## config.mk

```make
export PLATFORM = ihp-sg13g2
export DESIGN_NAME = bp_update_sched
export DESIGN_NICKNAME = d
export VERILOG_FILES = /design/src/rtl/bp_pkg.sv /design/src/rtl/bp_train_fifo.sv /design/src/rtl/bp_update_sched.sv
export SDC_FILE = /design/constraint.sdc
export NUM_CORES = 1
export LEC_CHECK = 0
export BUFFER_PORTS_ARGS = -buffer_cell sg13g2_buf_4
export CELL_PAD_IN_SITES_DETAIL_PLACEMENT = 1
export CELL_PAD_IN_SITES_GLOBAL_PLACEMENT = 1
export CORE_ASPECT_RATIO = 1.75
export CORE_MARGIN = 20
export CORE_UTILIZATION = 45
export CTS_BUF_LIST = sg13g2_buf_8
export DETAILED_ROUTE_END_ITERATION = 8
export PLACE_DENSITY_LB_ADDON = 0.05
export SYNTH_ARGS = -nofsm -noshare
export SYNTH_HDL_FRONTEND = slang
export SYNTH_SLANG_ARGS = --single-unit
export TNS_END_PERCENT = 20
```

## constraint.sdc

```tcl
create_clock -name clk -period 1.9 [get_ports clk]
set_clock_uncertainty 0.15 [all_clocks]
set_input_delay 0.38 -clock clk [delete_from_list [all_inputs] [get_ports clk]]
set_output_delay 0.38 -clock clk [all_outputs]
set_load 0.02 [all_outputs]
```

## src/rtl/bp_pkg.sv

```systemverilog
// bp_pkg: shared types and constants for the gselect predictor update path
package bp_pkg;
  localparam int GHR_MAX = 16;
  localparam logic [1:0] PHT_INIT = 2'b01;
  typedef struct packed {
    logic [31:0] pc;
    logic isbranch;
    logic taken;
    logic [31:0] target;
    logic [GHR_MAX-1:0] ghr;
  } bp_train_t;
  typedef enum logic [1:0] {SWEEP, RUN, FWAIT} bp_state_e;
endpackage

```

## src/rtl/bp_train_fifo.sv

```systemverilog
// bp_train_fifo: two-write one-read in-order training queue with occupancy count
module bp_train_fifo
  import bp_pkg::*;
#(
  parameter int QDEPTH = 4,
  parameter type T = bp_train_t,
  localparam int AW = $clog2(QDEPTH),
  localparam int CW = AW + 1
) (
  input  logic          clk,
  input  logic          rst,
  input  logic          clr,
  input  logic          push0,
  input  logic          push1,
  input  T              d0,
  input  T              d1,
  input  logic          pop,
  output T              head,
  output logic [CW-1:0] count
);
  T mem [QDEPTH];
  logic [AW-1:0] wp, rp;
  assign head = mem[rp];
  // storage: port 1 lands behind port 0 when both write
  always_ff @(posedge clk) begin
    if (push0) mem[wp] <= d0;
    if (push1) mem[push0 ? wp + AW'(1) : wp] <= d1;
  end
  // pointers wrap naturally at the power-of-two depth; clear wins over traffic
  always_ff @(posedge clk)
    if (rst || clr) begin
      wp <= '0;
      rp <= '0;
      count <= '0;
    end else begin
      wp <= wp + AW'(push0) + AW'(push1);
      rp <= rp + AW'(pop);
      count <= count + CW'(push0) + CW'(push1) - CW'(pop);
    end
endmodule

```

## src/rtl/bp_update_sched.sv

```systemverilog
// bp_update_sched: queues retire training records, commits one per cycle, sweeps tables clear
module bp_update_sched
  import bp_pkg::*;
#(
  parameter int GHR_W = 8,
  parameter int PC_BITS = 8,
  parameter int BTB_IDX_W = 10,
  parameter int QDEPTH = 4,
  localparam int PHT_IDX_W = GHR_W + PC_BITS,
  localparam int SW = PHT_IDX_W > BTB_IDX_W ? PHT_IDX_W : BTB_IDX_W
) (
  input  logic                 clk,
  input  logic                 rst,
  input  logic                 tr0_valid,
  output logic                 tr0_ready,
  input  logic [31:0]          tr0_pc,
  input  logic                 tr0_isbranch,
  input  logic                 tr0_taken,
  input  logic [31:0]          tr0_target,
  input  logic [GHR_W-1:0]     tr0_ghr,
  input  logic                 tr1_valid,
  output logic                 tr1_ready,
  input  logic [31:0]          tr1_pc,
  input  logic                 tr1_isbranch,
  input  logic                 tr1_taken,
  input  logic [31:0]          tr1_target,
  input  logic [GHR_W-1:0]     tr1_ghr,
  input  logic                 flush,
  output logic                 busy,
  output logic                 clr_pht_en,
  output logic                 clr_btb_en,
  output logic [SW-1:0]        clr_idx,
  output logic                 cmt_valid,
  input  logic                 cmt_ready,
  output logic [31:0]          cmt_pc,
  output logic                 cmt_isbranch,
  output logic                 cmt_taken,
  output logic [31:0]          cmt_target,
  output logic [GHR_W-1:0]     cmt_ghr,
  output logic [PHT_IDX_W-1:0] cmt_pht_idx,
  output logic [BTB_IDX_W-1:0] cmt_btb_idx
);
  localparam int CW = $clog2(QDEPTH) + 1;
  bp_state_e state, state_n;
  logic [SW-1:0] clr_idx_n;
  logic [CW-1:0] count;
  bp_train_t d0, d1, head;
  logic push0, push1, pop, qclr, unused_ghr;
  assign d0 = '{pc: tr0_pc, isbranch: tr0_isbranch, taken: tr0_taken, target: tr0_target, ghr: GHR_MAX'(tr0_ghr)};
  assign d1 = '{pc: tr1_pc, isbranch: tr1_isbranch, taken: tr1_taken, target: tr1_target, ghr: GHR_MAX'(tr1_ghr)};
  assign push0 = tr0_valid && tr0_ready;
  assign push1 = tr1_valid && tr1_ready;
  assign pop = cmt_valid && cmt_ready;
  assign cmt_pc = head.pc;
  assign cmt_isbranch = head.isbranch;
  assign cmt_taken = head.taken;
  assign cmt_target = head.target;
  assign cmt_ghr = head.ghr[GHR_W-1:0];
  assign cmt_pht_idx = {cmt_ghr, head.pc[PC_BITS+1:2]};
  assign cmt_btb_idx = head.pc[BTB_IDX_W+1:2];
  assign unused_ghr = ^head.ghr;
  bp_train_fifo #(.QDEPTH(QDEPTH), .T(bp_train_t)) u_fifo (
    .clk(clk), .rst(rst), .clr(qclr),
    .push0(push0), .push1(push1), .d0(d0), .d1(d1),
    .pop(pop), .head(head), .count(count)
  );
  // outputs from registered state; flush stalls in FWAIT only while the head is unaccepted
  always_comb begin
    state_n = state;
    clr_idx_n = clr_idx;
    qclr = 1'b0;
    busy = state == SWEEP;
    clr_pht_en = busy && (clr_idx >> PHT_IDX_W) == '0;
    clr_btb_en = busy && (clr_idx >> BTB_IDX_W) == '0;
    tr0_ready = state == RUN && count < CW'(QDEPTH);
    tr1_ready = state == RUN && count < CW'(QDEPTH - 1);
    cmt_valid = state != SWEEP && count != '0;
    case (state)
      SWEEP: begin
        clr_idx_n = flush ? '0 : clr_idx + SW'(1);
        state_n = !flush && &clr_idx ? RUN : SWEEP;
      end
      RUN: if (flush) begin
        state_n = cmt_valid && !cmt_ready ? FWAIT : SWEEP;
        qclr = !(cmt_valid && !cmt_ready);
      end
      FWAIT: if (cmt_ready) begin
        state_n = SWEEP;
        qclr = 1'b1;
      end
      default: state_n = SWEEP;
    endcase
  end
  // state and sweep index; the index wraps to 0 when the sweep ends
  always_ff @(posedge clk)
    if (rst) begin
      state <= SWEEP;
      clr_idx <= '0;
    end else begin
      state <= state_n;
      clr_idx <= clr_idx_n;
    end
endmodule

```

Word level (Yosys, flattened, before mapping)
Memories as Yosys holds them, arrays and structs flattened. A register that Yosys moved wholly into a read port is not among the register bits.
Cells that the tools add are included.
Cells by class
  add/subtract/negate cells: 8
  order comparisons: 2
  eq/ne operators: 4
  multiplexer cells: 15
  reductions and logical operators: 19
Operators by type and width (count)
  $add A16 B1 Y16 const B: 1
  $logic_not A16 Y1: 1
  $mux W16: 1
  $reduce_and A16 Y1: 1
  $mux W2: 5
  $logic_and A1 B1 Y1: 9
  $mux W1: 7
  $add A2 B1 Y2: 3
  $add A3 B1 Y3: 2
  $pmux W2 S3: 1
  $ne A2 B2 Y1 const B: 2
  $logic_not A1 Y1: 3
  $lt A3 B2 Y1 const B: 1
  $lt A3 B3 Y1 const B: 1
  $reduce_bool A3 Y1: 1
  $sub A3 B1 Y3: 1
  $add A2 B1 Y2 const B: 1
  $eq A2 B1 Y1 const B: 1
  $eq A2 B2 Y1 const B: 1
  $logic_not A2 Y1: 1
  $pmux W1 S2: 1
  $reduce_and A2 Y1: 1
  $reduce_bool A2 Y1: 1
  $logic_or A1 B1 Y1: 1
Storage, ports and cells
  register bits after elaboration: 25
  bits in writable memories: 296
  bits of input ports: 154
  output and inout port bits: 122
  memories: 1
Memories
  u_fifo.mem: depth 4, bits a word 74, read ports 1, clocked after Yosys merged registers in 1, wr ports 2, line bp_train_fifo.sv:21  | T mem [QDEPTH];

Depth between registers and ports, before layout
Gate-level depths: netlist of the first run.
  depth in word-level cells: 8
  gate-level depth with buffers: 10

Hierarchy
From an unflattened synthesis of the first run, not the netlist that was laid out.
Second synthesis, totals
  cell total of the unflattened synthesis: 2134
  area total of the unflattened synthesis: 35843.9 um2
By module, submodules not included
  bp_train_fifo: times used 1, cells an instance 1960, area each 33499.8 um2, seq. area each 16411.2 um2
  bp_update_sched: times used 1, cells an instance 174, area each 2344.1 um2, seq. area each 881.8 um2

Least setup slack after synthesis of the first run
No wires, ideal clock.
  kind: flip-flop to output port
  start: reg, netlist name u_fifo.rp[0]
  end: out cmt_pc[2]
  arrival time: 1.127 ns
  path slack: 0.243 ns
  stages on the path, launching flop included: 6
  cells stage by stage: dfrbpq_1 -> buf_1 -> buf_2 -> buf_2 -> mux4_1 -> buf_1
RTL lines
  to (decl): line bp_update_sched.sv:35  | output logic [31:0] cmt_pc,

==> run metrics, run 1 <==
# setup viols final=0; global route overflow=0; die outline area=between 80000 and 90000 sq um; I/O pins=between 200 and 300; startpoint kind of the worst setup timing path=register; number of hold-repair buffers added at the cts stage=0; top fanout value on the critical path=8; required time at the endpoint of the critical path=roughly 1.4 ns; data arrival at the endpoint of the critical path=1.26 ns; post-route worst hold slack=roughly 0.065 ns; average size of a mapped cell=~22 sq um; tap cell instance count=0; Synth Flop Type=sg13g2_dfrbpq_1; power density normalized to cell area=375 nW/um^2; slew at the pin with the worst max-slew slack=~0.38 ns; Filler Cells Inserted=~4000; Setup Total Neg Slack=0 ns; Routed Wire Length=70300 um; Pleak=1800 nW; largest area contributor in the synthesized netlist=sg13g2_dfrbpq_1; GP Congestion=~0.57; status=finished clean; first-pass iteration count of the detailed router=4; max-fanout violation count=0; cells taking the most area after synthesis=sg13g2_dfrbpq_1 53%, sg13g2_mux2_1 14%, sg13g2_mux4_1 9.5%; per-cell routed wire length=roughly 34 um; clock tree from TritonCTS=built; Reg2Reg Launch Point=u_fifo.count[0]$_SDFF_PP0_; upper clock frequency limit=about 560 MHz; area of placed instances=about 36000 sq um; share of final-layout standard cells stronger than drive strength 1=between 20% and 30%; Final HPWL DP=56400 um; Initial Util=approximately 46%; Core Box Area=roughly 65000 sq um; CP Capture Type=output port; utilization of the core after routing=between 50% and 60%; number of buffers on the longest clock path=3; Row Count=89; cell at the root of the clock tree=sg13g2_buf_8; count of cell types in the netlist=36; Reg2Reg Depth=7; headroom to the max-slew limit=84.8%; largest net degree at the start of global routing=9; peak supply drop=4.33 mV; total vias in the final route=~12000; cts bufs inserted=50; drt initial violations=539; drc violations=0; sink count of the clock tree=between 300 and 400; final cell area excluding filler cells=37700 sq um; number of buffers added for setup after CTS=0; part of the cycle the worst path needs=between 90% and 100%; kind of critical path=reg2out; Antenna Nets Post-Route=0; Metal4 layer wire length in the routed design=roughly 970 um; via count of the first global-routing pass=13500; final slew viol count=0; post-CTS clock slew at the launch and capture registers of the worst setup and hold paths=approximately 0.030 ns; number of hold violations in the final report=0; first-pass GRT wire length=105000 um; post-synthesis cell count=between 1000 and 1500; source-to-sink clock delay at the later pin of the worst-skew pair=0.31 ns; Synth top area share=a little over half; Endpoint, Worst Hold=state[1]$_SDFFE_PP0P_; final net count=between 2000 and 2500; unrepaired setup endpoints after global routing=yes; overall routing resource usage=10.4%; top post-synthesis cells by count=321 x sg13g2_dfrbpq_1, 223 x sg13g2_mux2_1, 170 x sg13g2_o21ai_1; Netlist Area Pre-Place=29700 sq um; total number of H-tree levels=3; register area share after synthesis=approximately 53%; path category of the worst min-delay check=in2reg; post-route Metal2 wirelength=between 30000 and 40000 um; Worst Hold Path Cells=2; antenna violations before repair=0; height of the die=between 300 and 400 um; count of inserted antenna diode cells=0; fin crit period=1.79 ns; worst r2r dst=u_fifo.mem[1][30]$_DFFE_PP_; min-delay src=rst; post-DR vias/cell=between 5 and 6; Max-cap violations=0; FF+latch count, synth=around 320; Die Width=between 200 and 250 um; length of routed Metal3 wiring=about 31000 um; warnings from Yosys=1; count of input and output buffers=between 200 and 300; library cell with the highest instance count after synthesis=sg13g2_dfrbpq_1; reg2reg setup slack=0.17 ns; Area Growth Syn to Fin=26.7%
state kept, by name, summed over array words and instances, names as in the netlist:
name / count
clr_idx: 16
state: 2
u_fifo.count: 3
u_fifo.mem: 296
u_fifo.rp: 2
u_fifo.wp: 2
cells by family (layout without fill, tap and decap cells):
group,count (synthesis),after routing,share of synthesized area [%]
AO/OA/AOI/OAI,350,350,11.7
XOR/XNOR,6,6,0.293
buffers and inverters,307,672,8.85
flip-flops,321,321,52.9
multiplexers,297,297,23.1
other,1,321,0.0244
AND/OR/NAND/NOR,97,97,3.17
repair_timing:
action,CTS,global route
gates cloned,0,0
setup endpoints to repair,51,135
gates resized for setup,8,9
hold endpoints to repair,0,0
pin swaps,0,1
worst max path at each step:
stage | startpoint | endpoint | slack [ns] | cells past startpoint
6_report | u_fifo.rp[0]$_SDFF_PP0_ | cmt_target[7] | 0.11 | 4
5_1_grt | u_fifo.rp[1]$_SDFF_PP0_ | cmt_target[24] | -0.03 | 4
4_1_cts | u_fifo.rp[0]$_SDFF_PP0_ | cmt_btb_idx[4] | -0.001 | 4
3_5_place_dp | tr0_valid | u_fifo.mem[2][41]$_DFFE_PP_ | -0.12 | 9
3_3_place_gp | tr0_valid | u_fifo.mem[1][35]$_DFFE_PP_ | 0.04 | 7
2_1_floorplan | u_fifo.rp[0]$_SDFF_PP0_ | cmt_pc[2] | 0.24 | 5
power by group:
group	internal (mW)	switching, mW	total [mW]
Sequential	9.08	0.0820	9.16
Clock	2.22	1.79	4.01
Combinational	0.487	0.468	0.955
per-stage QoR:
stage	cells	setup slack (ns)	power, mW
after floorplan	1699	0.243	9.68
after global placement	2003	0.0396	10.2
after global routing	2064	-0.0299	14.5
after CTS	2064	-0.000961	14.2
final	2064	0.108	14.1
after detailed placement	2005	-0.119	10.2
worst max-delay path, stage by stage, from the launching register on:
cell and delay (ns):
sg13g2_dfrbpq_2 0.21, sg13g2_buf_8 0.11, sg13g2_buf_1 0.21, sg13g2_mux4_1 0.31, sg13g2_buf_4 0.10
per-layer routing:
layer	vias up	global-route usage [%]	share of wire, %
Metal1	6342	-	-
Metal2	5710	26.6	55
Metal4	0	0	1.4
Metal3	163	16.0	44
Metal5	-	0	0
layout make-up:
type / instances / area, sq um / area share [%]
Clock buffer: 57 / 1340 / 3.57
Clock inverter: 2 / 23.6 / 0.0626
Inverter: 162 / 882 / 2.34
Multi-Input combinational cell: 750 / 11400 / 30.2
Sequential cell: 321 / 15700 / 41.8
Tie cell: 321 / 2330 / 6.19
Timing Repair Buffer: 451 / 5970 / 15.9
cell usage in the layout (no fill, tap or decap), drive strengths merged, types with 3 or more instances in the layout:
cell,instances
and2,6
inv,164
nor3,8
nand2,4
nand2b,4
nor4,5
and3,5
mux2,223
a22oi,155
tiehi,321
dfrbpq,321
xor2,3
nand3,8
buf,508
mux4,74
nor2b,4
nor2,31
a21oi,22
nand4,8
or2,5
o21ai,170
xnor2,3
and4,4
Note: power is estimated with default switching activity, not from simulation.
==> run 2, diff against run 1 <==
--- a/config.mk
+++ b/config.mk
@@ -5,7 +5,6 @@
 export SDC_FILE = /design/constraint.sdc
 export NUM_CORES = 1
 export LEC_CHECK = 0
-export BUFFER_PORTS_ARGS = -buffer_cell sg13g2_buf_4
 export CELL_PAD_IN_SITES_DETAIL_PLACEMENT = 1
 export CELL_PAD_IN_SITES_GLOBAL_PLACEMENT = 1
 export CORE_ASPECT_RATIO = 1.75
@@ -13,6 +12,7 @@
 export CORE_UTILIZATION = 45
 export CTS_BUF_LIST = sg13g2_buf_8
 export DETAILED_ROUTE_END_ITERATION = 8
+export DONT_BUFFER_PORTS = 1
 export PLACE_DENSITY_LB_ADDON = 0.05
 export SYNTH_ARGS = -nofsm -noshare
 export SYNTH_HDL_FRONTEND = slang
==> run metrics, run 2 (synthesis gave the netlist of run 1 again) <==
highest cell delay on the worst timing path=around 0.30 ns; cell at the root of the clock tree=sg13g2_buf_8; fin crit period=1.80 ns; sequential cell area=between 15000 and 20000 sq um; share of final-layout standard cells stronger than drive strength 1=under 10%; slowest cell on the critical path=sg13g2_mux4_1; peak supply drop=approximately 5.4 mV; Setup Total Neg Slack=0 ns; Area Growth Syn to Fin=14.2%; largest registers ranked by flip-flop count=u_fifo.mem: 296 flops, clr_idx: 16 flops, u_fifo.count: 3 flops; Max-cap violations=0; max reg flops=296; largest net degree at the start of global routing=20; Row Count=a little under 90; max-fanout violation count=0; drt initial violations=490; Antenna Nets Post-Route=0; count of inserted antenna diode cells=0; global route overflow=0; post-route Metal2 wirelength=around 36000 um; data arrival at the endpoint of the critical path=between 1 and 1.5 ns; via count of the first global-routing pass=roughly 12000; worst path setup slack after routing=between 0.09 and 0.1 ns; post-DR vias/cell=approximately 6; Metal4 layer wire length in the routed design=between 600 and 700 um; sink count of the clock tree=between 300 and 400; register with the most flip-flops=u_fifo.mem; count of input and output buffers=0; Final HPWL DP=~52000 um; source-to-sink clock delay at the later pin of the worst-skew pair=between 0.3 and 0.4 ns; Largest delay share family, worst path=buffers and inverters; post-CTS clock slew at the launch and capture registers of the worst setup and hold paths=roughly 0.040 ns; final slew viol count=0; first-pass GRT wire length=slightly below 100000 um; tap cell instance count=0; power density normalized to cell area=about 400 nW/um^2; worst path bufs/invs=3; antenna violations before repair=0; die outline area=a little under 90000 sq um; utilization of the core after routing=a little over half; Routed Wire Length=roughly 67000 um; GP Congestion=between 0.5 and 0.6; Die Width=between 200 and 250 um; headroom to the max-slew limit=81.7%; per-cell routed wire length=between 30 and 40 um; top fanout value on the critical path=8; length of routed Metal3 wiring=between 30000 and 40000 um; cts bufs inserted=50; worst slack at placement=-0.0464 ns; most common cell after layout, fill and taps aside=sg13g2_tiehi; slew at the pin with the worst max-slew slack=between 0.4 and 0.5 ns; post-route worst hold slack=0.0541 ns; required time at the endpoint of the critical path=between 1 and 1.5 ns; I/O pins=around 280; total number of H-tree levels=3; first-pass iteration count of the detailed router=5; number of buffers on the longest clock path=3; overall routing resource usage=about a tenth; clock tree from TritonCTS=built; Pleak=about 2000 nW; final net count=a little under 2000; multi-input logic area=around 11000 sq um; CP Capture Type=output port; part of the cycle the worst path needs=a little over nine tenths; unrepaired setup endpoints after global routing=no; startpoint kind of the worst setup timing path=register; drc violations=0; Initial Util=between 40% and 50%; worst path cell trace=buf_8 > buf_2 > mux4_1 > buf_8; most common cell type on the critical path=sg13g2_buf_8; number of hold violations in the final report=0; highest-count cells in the layout ignoring fill and taps=321 x sg13g2_tiehi, 320 x sg13g2_dfrbpq_1, 223 x sg13g2_mux2_1; upper clock frequency limit=555 MHz; path category of the worst min-delay check=in2reg; height of the die=approximately 380 um; Filler Cells Inserted=4060; # setup viols final=0; kind of critical path=reg2out; status=finished clean; Core Box Area=65200 sq um; total vias in the final route=11200
-- run 2: per-layer routing --
metal | part of all wire (%) | track usage, % | vias up
Metal4 | 0.97 | 0.0246 | 0
Metal5 | 0 | 0 | -
Metal1 | - | - | 5843
Metal3 | 45 | 15.8 | 120
Metal2 | 54 | 24.8 | 5200
-- run 2: timing repair --
item	CTS	global route
hold buffers	4	1
resized for setup	6	8
setup buffers	0	0
endpoints found under the hold margin	17	1
pin swaps	0	0
setup endpoints to repair	25	28
-- run 2: report_power, final --
group	internal, mW	switching, mW	total (mW)
clock	2.22	1.78	4.00
sequential	9.08	0.0774	9.16
combinational	0.248	0.332	0.580
total	11.5	2.19	13.7
-- run 2: path summary, 6_finish.rpt --
| check | start | endpoint | slack [ns] | depth (start not counted) |
|---|---|---|---|---|
| worst min-delay path | tr0_target[5] | u_fifo.mem[2][13]$_DFFE_PP_ | 0.05 | 2 |
| worst max register to register | state[0]$_SDFFE_PP0P_ | u_fifo.mem[1][39]$_DFFE_PP_ | 0.15 | 7 |
| worst max-delay path | u_fifo.rp[0]$_SDFF_PP0_ | cmt_ghr[0] | 0.1 | 4 |
| worst min register to register | u_fifo.mem[0][5]$_DFFE_PP_ | u_fifo.mem[0][5]$_DFFE_PP_ | 0.15 | 2 |
-- run 2: metrics by stage --
| stage | instances | instance area [sq um] | total power, mW |
|---|---|---|---|
| 5_1_grt | 1815 | 33900 | 14.1 |
| 2_1_floorplan | 1699 | 32100 | 9.68 |
| 4_1_cts | 1812 | 33900 | 13.8 |
| 3_5_place_dp | 1749 | 32400 | 9.81 |
| 3_3_place_gp | 1747 | 32400 | 9.80 |
| 6_report | 1815 | 33900 | 13.7 |
-- run 2: area by class of cell --
class,instances,area share (%)
Tie cell,321,6.86
Multi-Input combinational cell,750,33.5
Clock buffer,57,3.96
Clock inverter,2,0.0695
Sequential cell,321,46.3
Inverter,162,2.60
Timing Repair Buffer,202,6.67
==> run 3, diff against run 2 <==
--- a/config.mk
+++ b/config.mk
@@ -13,6 +13,7 @@
 export CTS_BUF_LIST = sg13g2_buf_8
 export DETAILED_ROUTE_END_ITERATION = 8
 export DONT_BUFFER_PORTS = 1
+export HOLD_SLACK_MARGIN = 0.15
 export PLACE_DENSITY_LB_ADDON = 0.05
 export SYNTH_ARGS = -nofsm -noshare
 export SYNTH_HDL_FRONTEND = slang
==> run metrics, run 3 (synthesis gave the netlist of run 1 again) <==
die outline area=a little under 90000 sq um; data arrival at the endpoint of the critical path=approximately 1.3 ns; highest cell delay on the worst timing path=0.30 ns; final slew viol count=0; sink count of the clock tree=321; post-route worst hold slack=~0.15 ns; count of inserted antenna diode cells=0; first-pass GRT wire length=106000 um; final net count=about 2200; source-to-sink clock delay at the later pin of the worst-skew pair=~0.31 ns; most common cell after layout, fill and taps aside=sg13g2_tiehi; path category of the worst min-delay check=reg2reg; startpoint kind of the worst setup timing path=register; Metal4 layer wire length in the routed design=between 1000 and 1500 um; global route overflow=0; post-CTS clock slew at the launch and capture registers of the worst setup and hold paths=0.03 ns; max-fanout violation count=0; utilization of the core after routing=a little under three fifths; Core Box Area=between 60000 and 70000 sq um; number of buffers on the longest clock path=3; unrepaired setup endpoints after global routing=yes; register with the most flip-flops=u_fifo.mem; kind of critical path=reg2out; top metal layer carrying routed signals=Metal5; upper clock frequency limit=554 MHz; Routed Wire Length=approximately 73000 um; height of the die=approximately 380 um; number of hold violations in the final report=0; headroom to the max-slew limit=about four fifths; worst path cell trace=buf_8 > buf_2 > mux4_1 > buf_8; post-DR vias/cell=6.08; Area Growth Syn to Fin=24.8%; top fanout value on the critical path=8; drt initial violations=about 520; highest-count cells in the layout ignoring fill and taps=321 x sg13g2_tiehi, 318 x sg13g2_dfrbpq_1, 223 x sg13g2_mux2_1; Antenna Nets Post-Route=0; final std cells w/o fill=between 2000 and 2500; length of routed Metal3 wiring=32400 um; antenna violations before repair=0; max reg flops=slightly below 300; overall routing resource usage=between 10% and 20%; clock tree from TritonCTS=built; total vias in the final route=roughly 12000; # setup viols final=0; Initial Util=around 46%; via count of the first global-routing pass=~13000; per-cell routed wire length=36.5 um; slew at the pin with the worst max-slew slack=between 0.4 and 0.5 ns; tap cell instance count=0; Pleak=roughly 1900 nW; I/O pins=276; part of the cycle the worst path needs=95.1%; fin crit period=between 1.5 and 2 ns; status=finished clean; share of final-layout standard cells stronger than drive strength 1=8.61%; power density normalized to cell area=between 300 and 400 nW/um^2; Largest delay share family, worst path=buffers and inverters; drc violations=0; placed cell count=between 1500 and 2000; total number of H-tree levels=3; Row Count=89; CP Capture Type=output port; first-pass iteration count of the detailed router=4; largest registers ranked by flip-flop count=u_fifo.mem: 296 flops, clr_idx: 16 flops, u_fifo.count: 3 flops; GP Congestion=~0.56; Final HPWL DP=approximately 52000 um; count of input and output buffers=0; peak supply drop=just under 6 mV; cell at the root of the clock tree=sg13g2_buf_8; sum of internal, switching and leakage power=about 14 mW; Die Width=between 200 and 250 um; worst path bufs/invs=3; largest net degree at the start of global routing=19; most common cell type on the critical path=sg13g2_buf_8; cts bufs inserted=50; required time at the endpoint of the critical path=~1.4 ns; slowest cell on the critical path=sg13g2_mux4_1; Max-cap violations=0; post-route Metal2 wirelength=39400 um
run 3: cell count changes in the layout (fill, tap and decap cells not counted), moves of 2 or more:
cell / delta
sg13g2_buf_1: +5
sg13g2_dfrbpq_2: +2
sg13g2_dfrbpq_1: -2
sg13g2_dlygate4sd3_1: +190
sg13g2_buf_4: -2
sg13g2_buf_8: +2
run 3: final timing paths:
check,to,startpoint,slack [ns],depth (start not counted)
setup reg to reg,u_fifo.mem[0][17]$_DFFE_PP_,u_fifo.wp[0]$_SDFF_PP0_,0.10,9
setup / recovery,cmt_ghr[0],u_fifo.rp[0]$_SDFF_PP0_,0.09,4
hold reg to reg,u_fifo.mem[2][54]$_DFFE_PP_,u_fifo.mem[2][54]$_DFFE_PP_,0.15,2
hold / removal,u_fifo.mem[2][54]$_DFFE_PP_,u_fifo.mem[2][54]$_DFFE_PP_,0.15,2
run 3: cell type report:
class / instances / area (sq um)
tie: 321 / 2330
sequential: 321 / 15700
clock inverter: 2 / 23.6
clock buffer: 57 / 1340
multi-input combinational: 750 / 11400
inverter: 162 / 882
fill: 3911 / 28100
timing repair buffer: 397 / 5420
run 3: metrics by stage:
step                instance area [sq um]  TNS [ns]  worst slack (ns)
floorplan                           32100         0             0.243
global placement                    32400         0             0.149
detailed placement                  32400    -0.130           -0.0464
CTS                                 36600         0           0.00109
global route                        37100  -0.00246          -0.00124
finish                              37100         0            0.0940
run 3: timing repair:
action	4_1_cts	5_1_grt
pin swaps	0	1
setup buffers	0	3
hold endpoints to repair	269	20
endpoints found under the setup margin	25	47
resized for setup	6	14
hold buffers	171	24
run 3: worst register-to-register path, delay by kind of cell (launching register included):
kind | cells | stage delay (ns)
AOI/OAI and AO/OA | 3 | 0.23
buffers and inverters | 4 | 0.71
DFF | 1 | 0.22
and+or+nand+nor | 2 | 0.35
run 3: routing by layer:
| metal | track usage [%] | up-vias |
|---|---|---|
| Metal2 | 26.8 | 5746 |
| Metal3 | 16.6 | 239 |
| Metal1 | - | 6242 |
| Metal4 | 0.0933 | 2 |
| Metal5 | 0 | - |
run 3: power breakdown:
part	internal, mW	switching (mW)
clock	2.22	1.80
sequential	9.08	0.0799
combinational	0.443	0.444
total	11.7	2.33
